`src/rtl/loop_lock_pkg.sv`:
```
// Shared definitions for the loop-lock tracker: call policy encodings and
// the modulo-n ring pointer step used by the loop stack.
package loop_lock_pkg;

  localparam int unsigned CALL_POLICY_FREEZE = 32'd0;
  localparam int unsigned CALL_POLICY_CLEAR  = 32'd1;

  localparam logic PTR_UP = 1'b1;
  localparam logic PTR_DN = 1'b0;

  // Step a ring pointer by one in either direction with explicit wrap so
  // that non-power-of-2 ring sizes work.
  function automatic int unsigned ptr_wrap(input int unsigned ptr,
                                           input logic        dir,
                                           input int unsigned n);
    if (dir) begin
      return (ptr >= n - 32'd1) ? 32'd0 : ptr + 32'd1;
    end else begin
      return (ptr == 32'd0) ? n - 32'd1 : ptr - 32'd1;
    end
  endfunction

endpackage

```
`src/rtl/loop_range_cmp.sv`:
```
// Address-range comparator for one loop-stack entry: tells whether the
// decode PC lies inside the loop body and whether the taken branch is the
// loop's own closing branch.
module loop_range_cmp #(
  parameter int unsigned PC_W = 31
) (
  input  logic [PC_W:1] pc,
  input  logic [PC_W:1] tgt,
  input  logic [PC_W:1] first,
  input  logic [PC_W:1] last,
  output logic          in_range,
  output logic          match_pair
);

  assign in_range   = (first <= pc) && (pc <= last);
  assign match_pair = (tgt == first) && (pc == last);

endmodule

```
`src/rtl/loop_lock_tracker.sv`:
```
// Decode-stage loop tracker driving the I-cache lock. Nested backward-branch
// loops are kept on a circular stack; the cache is locked only while the PC
// is inside the innermost loop and that loop has repeated LOCK_THRESH times.
module loop_lock_tracker
  import loop_lock_pkg::*;
#(
  parameter int unsigned ENTRIES     = 4,
  parameter int unsigned PC_W        = 31,
  parameter int unsigned ITER_W      = 4,
  parameter int unsigned LOCK_THRESH = 2,
  parameter int unsigned CALL_CLEAR  = 1
) (
  input  logic                         clk,
  input  logic                         rst_l,
  input  logic                         inst_valid,
  input  logic                         is_call,
  input  logic                         is_ret,
  input  logic                         dec_takenbr,
  input  logic [PC_W:1]                dec_takenbr_target,
  input  logic [PC_W:1]                last_pc,
  input  logic                         lock_clr,
  output logic                         lock_cache,
  output logic                         lock_start,
  output logic [$clog2(ENTRIES+1)-1:0] depth
);

  localparam int unsigned CNT_W = $clog2(ENTRIES + 1);
  localparam int unsigned PTR_W = (ENTRIES > 1) ? $clog2(ENTRIES) : 1;
  localparam logic [CNT_W-1:0]  FULL = CNT_W'(ENTRIES);
  localparam logic [ITER_W-1:0] THR  = ITER_W'(LOCK_THRESH);

  typedef struct packed {
    logic [PC_W:1]     first;
    logic [PC_W:1]     last;
    logic [ITER_W-1:0] iter;
  } entry_t;

  entry_t            r_ring [ENTRIES];
  logic [PTR_W-1:0]  r_head;
  logic [CNT_W-1:0]  r_count;
  logic              r_frozen;
  logic              r_last_lock;

  entry_t            w_top;
  entry_t            w_new;
  entry_t            w_nxt_top;
  logic [CNT_W-1:0]  w_nxt_cnt;
  logic [PTR_W-1:0]  w_head_up;
  logic [PTR_W-1:0]  w_head_dn;
  logic [ITER_W-1:0] w_iter_inc;
  logic              w_cmp_in;
  logic              w_cmp_match;
  logic              w_nonempty;
  logic              w_in_top;
  logic              w_back;
  logic              w_pop_c;
  logic              w_clr;
  logic              w_freeze;
  logic              w_unfreeze;
  logic              w_force0;
  logic              w_active;
  logic              w_inc;
  logic              w_replace;
  logic              w_push;
  logic              w_pop;
  logic              w_nxt_in;
  logic              w_armed;

  assign w_top      = r_ring[r_head];
  assign w_head_up  = PTR_W'(ptr_wrap(32'(r_head), PTR_UP, ENTRIES));
  assign w_head_dn  = PTR_W'(ptr_wrap(32'(r_head), PTR_DN, ENTRIES));
  assign w_iter_inc = (w_top.iter == '1) ? w_top.iter : w_top.iter + 1'b1;
  assign w_new      = '{first: dec_takenbr_target, last: last_pc, iter: ITER_W'(1)};

  loop_range_cmp #(
    .PC_W (PC_W)
  ) u_top_cmp (
    .pc         (last_pc),
    .tgt        (dec_takenbr_target),
    .first      (w_top.first),
    .last       (w_top.last),
    .in_range   (w_cmp_in),
    .match_pair (w_cmp_match)
  );

  // Decode the per-cycle stack operation; earlier rules mask later ones.
  always_comb begin
    w_nonempty = (r_count != '0);
    w_in_top   = w_nonempty & w_cmp_in;
    w_back     = dec_takenbr & (dec_takenbr_target < last_pc) & ~is_call & ~r_frozen;
    w_pop_c    = inst_valid & w_nonempty & ~w_in_top & ~r_frozen;
    w_clr      = lock_clr | (is_call & (CALL_CLEAR == CALL_POLICY_CLEAR));
    w_freeze   = ~w_clr & is_call & (CALL_CLEAR == CALL_POLICY_FREEZE);
    w_unfreeze = ~w_clr & ~w_freeze & r_frozen & is_ret;
    w_force0   = w_clr | w_freeze | r_frozen;
    w_active   = ~w_force0;
    w_inc      = w_active & w_back & w_nonempty & w_cmp_match;
    w_replace  = w_active & ~w_inc & w_back & w_pop_c;
    w_push     = w_active & ~w_inc & ~w_replace & w_back;
    w_pop      = w_active & ~w_back & w_pop_c;
  end

  // Look-ahead of the top entry and count after this cycle's update, so the
  // lock reacts in the same cycle the stack changes.
  always_comb begin
    w_nxt_top = w_top;
    w_nxt_cnt = r_count;
    if (w_clr) begin
      w_nxt_cnt = '0;
    end else if (w_inc) begin
      w_nxt_top.iter = w_iter_inc;
    end else if (w_replace) begin
      w_nxt_top = w_new;
    end else if (w_push) begin
      w_nxt_top = w_new;
      w_nxt_cnt = (r_count == FULL) ? r_count : r_count + 1'b1;
    end else if (w_pop) begin
      w_nxt_top = r_ring[w_head_dn];
      w_nxt_cnt = r_count - 1'b1;
    end
    w_nxt_in   = (w_nxt_cnt != '0) && (w_nxt_top.first <= last_pc) && (last_pc <= w_nxt_top.last);
    w_armed    = (w_nxt_cnt != '0) && (w_nxt_top.iter >= THR);
    lock_cache = w_active & w_armed & (inst_valid ? w_nxt_in : r_last_lock);
    lock_start = w_active & ((w_inc & (w_iter_inc == THR) & (w_top.iter != THR)) |
                             ((w_replace | w_push) & (LOCK_THRESH == 1)));
  end

  assign depth = r_count;

  // Stack, freeze flag and previous-lock state; a full push overwrites the
  // oldest slot, which is the one just past the head.
  always_ff @(posedge clk or negedge rst_l) begin
    if (!rst_l) begin
      for (int unsigned i = 0; i < ENTRIES; i++) begin
        r_ring[i] <= '0;
      end
      r_head      <= '0;
      r_count     <= '0;
      r_frozen    <= 1'b0;
      r_last_lock <= 1'b0;
    end else begin
      r_last_lock <= lock_cache;
      if (w_clr) begin
        r_count  <= '0;
        r_frozen <= 1'b0;
      end else if (w_freeze) begin
        r_frozen <= 1'b1;
      end else if (w_unfreeze) begin
        r_frozen <= 1'b0;
      end else if (w_inc) begin
        r_ring[r_head].iter <= w_iter_inc;
      end else if (w_replace) begin
        r_ring[r_head] <= w_new;
      end else if (w_push) begin
        r_head            <= w_head_up;
        r_ring[w_head_up] <= w_new;
        if (r_count != FULL) begin
          r_count <= r_count + 1'b1;
        end
      end else if (w_pop) begin
        r_head  <= w_head_dn;
        r_count <= r_count - 1'b1;
      end
    end
  end

endmodule

```
`config.mk`:
```
export PLATFORM = ihp-sg13g2
export DESIGN_NAME = loop_lock_tracker
export DESIGN_NICKNAME = d
export VERILOG_FILES = /design/src/rtl/loop_lock_pkg.sv /design/src/rtl/loop_range_cmp.sv /design/src/rtl/loop_lock_tracker.sv
export SDC_FILE = /design/constraint.sdc
export NUM_CORES = 1
export LEC_CHECK = 0
export BUFFER_PORTS_ARGS = -buffer_cell sg13g2_buf_4
export CORE_MARGIN = 30
export CORE_UTILIZATION = 45
export DETAILED_ROUTE_END_ITERATION = 8
export SETUP_SLACK_MARGIN = 0.5
export SYNTH_ARGS = -nofsm -noshare
export SYNTH_HDL_FRONTEND = slang
export SYNTH_SLANG_ARGS = --single-unit
```
`constraint.sdc`:
```
create_clock -name clk -period 3.3 [get_ports clk]
set_clock_uncertainty 0.15 [all_clocks]
set_input_delay 0.165 -clock clk [delete_from_list [all_inputs] [get_ports clk]]
set_output_delay 0.165 -clock clk [all_outputs]
set_load 0.02 [all_outputs]
```
# Word-level counts from Yosys, hierarchy flattened
# Cells that the tools add are included.
[op_classes] n_addsub=5 magnitude_cmp=12 eq_ne=11 n_mux=44 n_bitwise=38 n_reduce_logical=16
[op_table] op="264-bit bitwise mux" n=3
[op_table] op="264-bit two-way mux" n=3
[op_table] op="66-bit two-way mux" n=10
[op_table] op="66-bit demux with 2-bit select" n=3
[op_table] op="66-bit binary-select mux with 2-bit select" n=2
[op_table] op="31-bit less-or-equal comparator" n=4
[op_table] op="31-bit == test" n=2
[op_table] op="62-bit two-way mux" n=1
[op_table] op="3-bit two-way mux" n=12
[op_table] op="31-bit < comparator" n=1
[op_table] op="1-bit AND" n=24
[op_table] op="4-bit two-way mux" n=3
[op_table] op="3-bit greater-or-equal comparator (second input constant)" n=3
[op_table] op="1-bit inverter" n=9
[op_table] op="2-bit inverter with 3-bit output" n=3
[op_table] op="3-bit nonzero test" n=3
[op_table] op="2-bit two-way mux" n=4
[op_table] op="1-bit logical AND" n=7
[op_table] op="3-bit by 1-bit < comparator with 1-bit output (second input constant)" n=2
[op_table] op="2-bit != test (second input constant)" n=3
[op_table] op="5-bit AND reduction" n=1
[op_table] op="4-bit by 1-bit adder with 4-bit output (second input constant)" n=1
[op_table] op="4-bit by 2-bit == test with 1-bit output (second input constant)" n=1
[op_table] op="4-bit == test (second input constant)" n=1
[op_table] op="16 further kinds" n=20
[word_totals] ff_bits=271 inputBits=69 word_cells=142

# Logic depth before layout (Yosys ltp)
# Gate-level depths: netlist of run 1.
[depth] depth_word=23 ltp_mapped=27 ltp_nobuf=18

# By module
# A second synthesis of run 1 with hierarchy kept.
[hier_totals] hier_cells=2749 hier_area_um2=38829.6
[modules_own_cells] module="loop_lock_tracker" instances=1 cells_each=2456 area_each_um2=35838.0 seq_area_each_um2=13227.0
[modules_own_cells] module="loop_range_cmp" instances=1 cells_each=293 area_each_um2=2991.6 seq_area_each_um2=0.0

# Worst setup path before layout of run 1
# No wires, ideal clock.
[synth_timing] path_type="register to register" from="register r_head[1]" to="register r_last_lock" setup_ns=0.188 arrival_ns=3.096 t_required_ns=2.962 setup_slack_ns=-0.134 stages_incl_launch_ff=24 path_cell_list="dfrbpq_1 -> buf_8 -> buf_16 -> buf_16 -> mux2_1 -> mux2_1 -> buf_1 -> xnor2_1 -> nand3_1 -> nor4_1 -> mux2_1 -> a21o_1 -> a221oi_1 -> buf_8 -> buf_16 -> mux2_1 -> xnor2_1 -> nor4_1 -> a221oi_1 -> or4_1 -> or4_1 -> nand3b_1 -> a21oi_1 -> o21ai_1"
[synth_between] elab_chain_cells=23 word_cells_on_any_way=54
[synth_rtl] item="from (decl)" line_no="loop_lock_tracker.sv:39" text="logic [PTR_W-1:0] r_head;"
[synth_rtl] item="from (signal assigned)" line_no="loop_lock_tracker.sv:155" text="r_head <= w_head_up;"
[synth_rtl] item="from (signal assigned)" line_no="loop_lock_tracker.sv:161" text="r_head <= w_head_dn;"
[synth_rtl] item="2-bit inverter with 3-bit output (implied by the code)" line_no="loop_lock_tracker.sv:69" text="assign w_top = r_ring[r_head];"
[synth_rtl] item="66-bit binary-select mux with 2-bit select" line_no="loop_lock_tracker.sv:69"
[synth_rtl] item="66-bit two-way mux (implied by the code) (2 in series)" line_no="loop_lock_tracker.sv:69"
[synth_rtl] item="31-bit less-or-equal comparator / 31-bit == test (equally long branches)" line_no="loop_range_cmp.sv:15, loop_range_cmp.sv:16"
[synth_rtl] item="1-bit logical AND, on equally long branches" line_no="loop_range_cmp.sv:15, loop_range_cmp.sv:16"
[synth_rtl] item="1-bit AND, on equally long branches" line_no="loop_lock_tracker.sv:89, loop_lock_tracker.sv:97"
[synth_rtl] item="1-bit inverter, on equally long branches" line_no="loop_lock_tracker.sv:91, loop_lock_tracker.sv:98, loop_lock_tracker.sv:99"
[synth_rtl] item="1-bit AND, on equally long branches" line_no="loop_lock_tracker.sv:91, loop_lock_tracker.sv:98, loop_lock_tracker.sv:99"
[synth_rtl] item="(+6 left out)"
[synth_rtl] item="66-bit two-way mux / 3-bit two-way mux (equally long branches)" line_no="loop_lock_tracker.sv:112" text="end else if (w_replace) begin"
[synth_rtl] item="62-bit two-way mux / 3-bit two-way mux (equally long branches)" line_no="loop_lock_tracker.sv:110" text="end else if (w_inc) begin"
[synth_rtl] item="66-bit two-way mux / 3-bit two-way mux (equally long branches)" line_no="loop_lock_tracker.sv:108" text="if (w_clr) begin"
[synth_rtl] item="31-bit less-or-equal comparator / 3-bit nonzero test (equally long branches)" line_no="loop_lock_tracker.sv:121, loop_lock_tracker.sv:122"
[synth_rtl] item="1-bit logical AND (2 in series)" line_no="loop_lock_tracker.sv:121" text="w_nxt_in = (w_nxt_cnt != '0) && (w_nxt_top.first <= last_pc) && (last_pc <= w_nxt_top.last);"
[synth_rtl] item="1-bit two-way mux" line_no="loop_lock_tracker.sv:123" text="lock_cache = w_active & w_armed & (inst_valid ? w_nxt_in : r_last_lock);"
[synth_rtl] item="1-bit AND *" line_no="loop_lock_tracker.sv:123"
[synth_rtl] item="named net lock_cache" line_no="loop_lock_tracker.sv:22" text="output logic lock_cache,"
[synth_rtl] item="to (signal assigned)" line_no="loop_lock_tracker.sv:142" text="r_last_lock <= lock_cache;"
[synth_rtl] item="to (decl)" line_no="loop_lock_tracker.sv:42" text="logic r_last_lock;"
# The timed path passes the listed nets; every way through them passes the cells marked *. The select of a mux whose other input is x is not followed.
# A chain may end at the register's enable or synchronous reset.

# Worst setup path after layout of run 1
[layout_timing] from="register r_head[1]" to="output port lock_cache"
[layout_between] elab_chain_cells=23 word_cells_on_any_way=54
[layout_rtl] item="2-bit inverter with 3-bit output (implied by the code)" line_no="loop_lock_tracker.sv:69"
[layout_rtl] item="66-bit binary-select mux with 2-bit select" line_no="loop_lock_tracker.sv:69"
[layout_rtl] item="66-bit two-way mux (implied by the code) (2 in series)" line_no="loop_lock_tracker.sv:69"
[layout_rtl] item="31-bit less-or-equal comparator / 31-bit == test (equally long branches)" line_no="loop_range_cmp.sv:15, loop_range_cmp.sv:16"
[layout_rtl] item="1-bit logical AND, on equally long branches" line_no="loop_range_cmp.sv:15, loop_range_cmp.sv:16"
[layout_rtl] item="1-bit AND, on equally long branches" line_no="loop_lock_tracker.sv:89, loop_lock_tracker.sv:97"
[layout_rtl] item="1-bit inverter, on equally long branches" line_no="loop_lock_tracker.sv:91, loop_lock_tracker.sv:98, loop_lock_tracker.sv:99"
[layout_rtl] item="1-bit AND, on equally long branches" line_no="loop_lock_tracker.sv:91, loop_lock_tracker.sv:98, loop_lock_tracker.sv:99"
[layout_rtl] item="(+5 left out)"
[layout_rtl] item="66-bit two-way mux / 3-bit two-way mux (equally long branches)" line_no="loop_lock_tracker.sv:114" text="end else if (w_push) begin"
[layout_rtl] item="66-bit two-way mux / 3-bit two-way mux (equally long branches)" line_no="loop_lock_tracker.sv:112"
[layout_rtl] item="62-bit two-way mux / 3-bit two-way mux (equally long branches)" line_no="loop_lock_tracker.sv:110"
[layout_rtl] item="66-bit two-way mux / 3-bit two-way mux (equally long branches)" line_no="loop_lock_tracker.sv:108"
[layout_rtl] item="31-bit less-or-equal comparator / 3-bit nonzero test (equally long branches)" line_no="loop_lock_tracker.sv:121, loop_lock_tracker.sv:122"
[layout_rtl] item="1-bit logical AND (2 in series)" line_no="loop_lock_tracker.sv:121"
[layout_rtl] item="1-bit two-way mux" line_no="loop_lock_tracker.sv:123"
[layout_rtl] item="1-bit AND *" line_no="loop_lock_tracker.sv:123"
[layout_rtl] item="to (decl)" line_no="loop_lock_tracker.sv:22"
# Every way passes the cells marked *; elsewhere a longest branch is shown, timed or not. The select of a mux whose other input is x is not followed.

==> results.toml, run 1 <==
[worst_setup_path]
worstPathArrival_ns = 4.32
worst-setup-path-type = "flop to primary output"
crit_path_start_kind = "flop"
critPathCaptureType = "primary output"
crit_path_start = "r_head[1]"
slowest_stage = "mux4_1"
slowest_delay_ns = 0.26
required_ns = 2.98
r2r_cells = 29
cp_max_fo = 7
reg2reg_from = "r_head[1]"
r2r-end = "r_last_lock"
reg2reg_slack_ns = -0.92

[job]
cap_viol_max_count = 0

[cells_and_area]
drive_above_1_share = 0.158
final_cell_mix = "buf_1, o21ai_1, dfrbpq_1"
final_net_count = 3769
n_antenna_cell = 0
synthToLayoutAreaGrowth_pct = 42.0
mostFrequentLayoutCell = "buf_1"

[clock_tree]
cts-root-buf = "buf_16"
clockBufferDepth = 3
clk_pin_slew_ns = 0.03
cts_buffers = 43
cts_sinks = 270
cts_tree = "built"
clk-insertion-delay-late_ns = 0.29
htree_levels = 3

[sta]
fanout_violations = 0
whs_ns = 0.0730
postLayoutSetupSlackWorst_ns = -1.33
setup_viol = 265
finalMaxSlewViolations = 0
fmax_ghz = 0.216
worst_pin_slew_ns = 0.295
hold_viol_final = 0
rsz0062_at_grt = "true"
finalCriticalPeriod_ns = 4.63
slew_headroom = 0.883
min_period_over_period = 1.40

[yosys]
syn_area_um2 = 38800
syn_area_per_cell_um2 = 14.9
syn_nets = 2668
synth.yosys.seq_area_share = 0.341
syn_inst = 2599
synth-main-ff-cell = "dfrbpq_1"
yosysWarnings = 1
ys_types = 37
ys_seq_elements = 270

[floorplan]
start_util = 0.455
dieHeight_um = 354
fp.dieW_um = 354
taps = 0
dieArea_um2 = 125000
coreArea_um2 = 85400
num_io_pins = 74
rows = 77

[placed_design]
place.gp.congestion = 0.546
dp_hpwl_um = 91700
io_buffers = 72

[power]
power_density_nw_per_um2 = 367
leakage_nw = 2390
total_power_w = 0.0202
ir_drop_v = 0.0147

[grt]
grt_overflow = 0
antenna_found_initial = 0
grt_usage = 0.115
grt_pass1_wl_um = 170000
grt_max_degree = 9
grt_pass1_vias = 23400

[detailed_routing]
routedWlPerCell_um = 32.6
drt_wl_total_um = 121000
drtIter0Drc = 2058
dr.pass1.iters = 5
viasPerCell = 6.77
ant_nets = 0
vias = 25100
drcViolationCount = 0

[min_path]
min_to = "r_last_lock"
min_from = "inst_valid"
holdCritPathClass = "primary input to flop"
hold_depth = 5

[status]
violations = "negative setup slack"
outcome = "finished, violations left"
-- layer usage --
layer	share of wire	GRT usage	up-vias	routed length, um
Metal1	-	-	11700	-
Metal2	0.47	0.271	11800	56200
Metal3	0.44	0.191	1595	53600
Metal4	0.087	0.00508	39	10500
Metal5	0.0038	0.000297	-	457
-- cells by family after synthesis --
group | after synthesis | share of synthesized area
XOR/XNOR | 76 | 0.0284
buffers and inverters | 350 | 0.0843
AND/OR/NAND/NOR | 1053 | 0.239
multiplexers | 271 | 0.162
AO/OA/AOI/OAI | 579 | 0.146
flip-flops | 270 | 0.341
-- registers in the layout, summed over array words and instances, names as in the netlist --
| register | cells |
|---|---|
| depth | 3 |
| r_head | 2 |
| r_last_lock | 1 |
| r_ring | 264 |
-- synth_stat cells, types with 69 or more instances --
cell / n / share of area
and2_1: 83 / 0.019
mux2_1: 202 / 0.094
xnor2_1: 74 / 0.028
buf_2: 76 / 0.018
dfrbpq_1: 270 / 0.34
nor2_1: 213 / 0.040
o21ai_1: 344 / 0.080
buf_1: 157 / 0.029
nand2_1: 333 / 0.062
a21oi_1: 112 / 0.026
nand4_1: 78 / 0.022
nand2b_1: 69 / 0.016
-- final cells by class --
class                   count  area (um2)
clock buffers              49        2220
clock inverters             1        7.26
fillers                  4078       30200
inverters                  69         379
multi-input cells        1979       22800
flip-flops and latches    270       13200
repair buffers           1337       16500
-- where the power goes --
part           switching [W]  total (W)  internal, W
Clock                0.00111    0.00327      0.00216
Sequential          0.000429    0.00654      0.00612
Combinational        0.00524     0.0104      0.00515
Total                0.00678     0.0202       0.0134
-- critical path, delay by kind of cell, from the launching register on --
kind,cells,cell delay (ns)
AO/OA/AOI/OAI,7,0.68
XOR/XNOR,1,0.14
buffers and inverters,12,1.30
flip-flops,1,0.22
multiplexers,2,0.42
AND/OR/NAND/NOR,8,1.25
-- stage by stage --
stage / util / cell area (um2) / cells / TNS (ns) / worst slack [ns]
after detailed placement: 0.554 / 47300 / 3531 / -56.10 / -1.19
after global routing: 0.646 / 55100 / 3705 / -137.68 / -1.55
after global placement: 0.554 / 47200 / 3529 / -24.85 / -1.04
after CTS: 0.595 / 50800 / 3613 / -2.13 / -1.29
final: 0.646 / 55100 / 3705 / -100.98 / -1.33
after floorplan: - / 39000 / 2599 / -0.173 / -0.0984
-- worst max path at each step --
stage                  endpoint  cells past startpoint
global route         lock_cache                     30
CTS                  lock_cache                     28
finish               lock_cache                     30
floorplan           r_last_lock                     24
detailed placement   lock_cache                     28
global placement     lock_cache                     26
-- timing repair --
item / CTS / global route
endpoints found under the hold margin: 7 / 0
hold buffers: 3 / 0
setup buffers: 29 / 92
pin swaps: 44 / 62
setup endpoints to repair: 272 / 272
gates resized for setup: 98 / 351
Power figures use the tool's default switching activity.
==> inputs of run 2 (changes only) <==
--- a/config.mk
+++ b/config.mk
@@ -7,9 +7,10 @@
 export LEC_CHECK = 0
 export BUFFER_PORTS_ARGS = -buffer_cell sg13g2_buf_4
 export CORE_MARGIN = 30
-export CORE_UTILIZATION = 45
+export CORE_UTILIZATION = 55
 export DETAILED_ROUTE_END_ITERATION = 8
-export SETUP_SLACK_MARGIN = 0.5
+export PLACE_DENSITY = 0.76
 export SYNTH_ARGS = -nofsm -noshare
 export SYNTH_HDL_FRONTEND = slang
+export SYNTH_HIERARCHICAL = 1
 export SYNTH_SLANG_ARGS = --single-unit
==> run 2 against run 1 <==
- the run still ends with negative setup slack unresolved
- register-to-register slack got worse by 0.42 ns
- first-iteration DRC count up 65%
- area after synthesis barely moved
- sequential power is 0.6% higher
- synthesized cell count grew 5.8%
- setup slack got worse by 0.46 ns
- sequential cell count is the same
- critical path type unchanged
==> results.toml, run 2 <==
[cells_and_area]
mostFrequentLayoutCell = "buf_1"
final_net_count = 3974
fin_util = 0.788
largest_reg_flops = 264
drive_above_1_share = 0.166
register_area_um2 = 13200
synthToLayoutAreaGrowth_pct = 42.5
n_antenna_cell = 0
multi_input_area_um2 = 23100
fillers = 2551
final_cell_mix = "buf_1, o21ai_1, dfrbpq_1"
top_register = "r_ring"

[yosys]
ys_types = 36
syn_inst = 2749
ys_seq_elements = 270
ys_top_cells_by_count = "o21ai_1, nand2_1, dfrbpq_1, mux2_1, a21oi_1"
yosysWarnings = 4
yosysMostFrequentCell = "o21ai_1"
syn_area_per_cell_um2 = 14.1
synth-main-ff-cell = "dfrbpq_1"
synth_top_area_share = 0.341
synth_area_leaders = "dfrbpq_1, mux2_1, o21ai_1"
syn_nets = 2818
synth.yosys.seq_area_share = 0.341
synth_top_cell_by_area = "dfrbpq_1"
syn_area_um2 = 38800

[floorplan]
taps = 0
start_util = 0.553
fp.dieW_um = 326
num_io_pins = 74
coreArea_um2 = 70200
dieHeight_um = 326
dieArea_um2 = 106000
rows = 70

[clock_tree]
cts_sinks = 270
htree_levels = 3
clk_pin_slew_ns = 0.03
cts_buffers = 43
clk-insertion-delay-late_ns = 0.34
cts_tree = "built"
clockBufferDepth = 3
cts-root-buf = "buf_8"

[sta]
fanout_violations = 0
rsz0062_at_grt = "true"
min_period_over_period = 1.54
finalCriticalPeriod_ns = 5.09
whs_ns = 0.0457
worst_pin_slew_ns = 0.431
tns_ns = -93.95
slew_headroom = 0.828
fmax_ghz = 0.196
hold_viol_final = 0
setup_viol = 272
postLayoutSetupSlackWorst_ns = -1.79
finalMaxSlewViolations = 0

[detailed_routing]
routedWlPerCell_um = 34.3
ant_nets = 0
drtIter0Drc = 3395
drt_wl_total_um = 134000
viasPerCell = 7.23
drcViolationCount = 0
vias = 28300
dr.pass1.iters = 8

[worst_setup_path]
slowest_stage = "a221oi_1"
r2r_cells = 29
required_ns = 2.98
crit_path_start_kind = "flop"
worstPathArrival_ns = 4.78
reg2reg_slack_ns = -1.34
worst-setup-path-type = "flop to primary output"
critPathCaptureType = "primary output"
reg2reg_from = "r_head[1]"
cp_common_cell = "a221oi_1"
slowest_delay_ns = 0.27
r2r-end = "r_last_lock"
cp_max_fo = 8

[min_path]
holdCritPathClass = "primary input to flop"
min_from = "last_pc[29]"
hold_depth = 3
min_to = "r_ring[230]"

[grt]
grt_max_degree = 9
metal3_usage = 0.212
use_metal4 = 0.0255
grt_overflow = 0
busiest_layer = "Metal2"
grt_usage = 0.144
grt_pass1_vias = 24600
grt_pass1_wl_um = 181000
grt_use_metal2 = 0.355
antenna_found_initial = 0

[placed_design]
io_buffers = 72
place.gp.congestion = 0.602
pre_cts_ws_ns = -1.64
dp_hpwl_um = 94700

[status]
violations = "negative setup slack"
outcome = "finished, violations left"

[job]
cap_viol_max_count = 0

[power]
leakage_nw = 1510
total_power_w = 0.0199
power_density_nw_per_um2 = 360
ir_drop_v = 0.0111
-- run 2: power breakdown --
part           total [W]  switching [W]  internal, W
logic             0.0103        0.00558      0.00473
registers        0.00658       0.000447      0.00613
clock network    0.00303        0.00107      0.00195
total             0.0199        0.00710       0.0128
-- run 2: layout make-up --
class                   instances  area share
multi-input cells            2096       0.417
repair buffers               1380       0.296
flip-flops and latches        270       0.239
clock buffers                  49      0.0366
inverters                     114      0.0114
clock inverters                 1    0.000131
-- run 2: cell families (layout without fill, tap and decap cells) --
group,after synthesis,count (layout),synth area share
flops,270,270,0.341
mux,231,231,0.110
buf+inv,383,1544,0.0857
xor+xnor,94,94,0.0351
simple gates,1067,1067,0.245
compound gates,704,704,0.184
-- run 2: worst max path at each step --
stage	startpoint	end	slack, ns	cells past startpoint
2_1_floorplan	r_head[1]	r_last_lock	-0.99	39
3_3_place_gp	r_head[1]	lock_cache	-1.38	33
3_5_place_dp	r_head[1]	lock_cache	-1.64	34
4_1_cts	r_head[1]	lock_cache	-1.38	34
5_1_grt	r_head[1]	lock_cache	-1.98	33
6_report	r_head[1]	lock_cache	-1.79	30
-- run 2: what timing repair did --
action                                  in CTS  in global routing
hold buffers                                29                  0
endpoints found under the setup margin     272                272
pin swaps                                   52                 35
setup buffers                               42                 73
cloned                                       0                  0
endpoints found under the hold margin       50                  0
resized for setup                          120                336
-- run 2: metrics by stage --
stage	area, um2	std cells
floorplan	39500	2749
global placement	48100	3726
detailed placement	48100	3729
CTS	51600	3844
global route	55300	3910
finish	55300	3910
-- run 2: routing by layer --
metal / vias up / routed length, um
Metal2: 13000 / 57500
Metal5: - / 1140
Metal1: 12200 / -
Metal4: 120 / 23300
Metal3: 2979 / 52300
-- run 2: critical path: cells and delay by family (launching register included) --
family	cells	cell delay (ns)
mux	2	0.32
flops	1	0.23
compound gates	6	1.01
simple gates	16	2.24
buf+inv	6	0.65
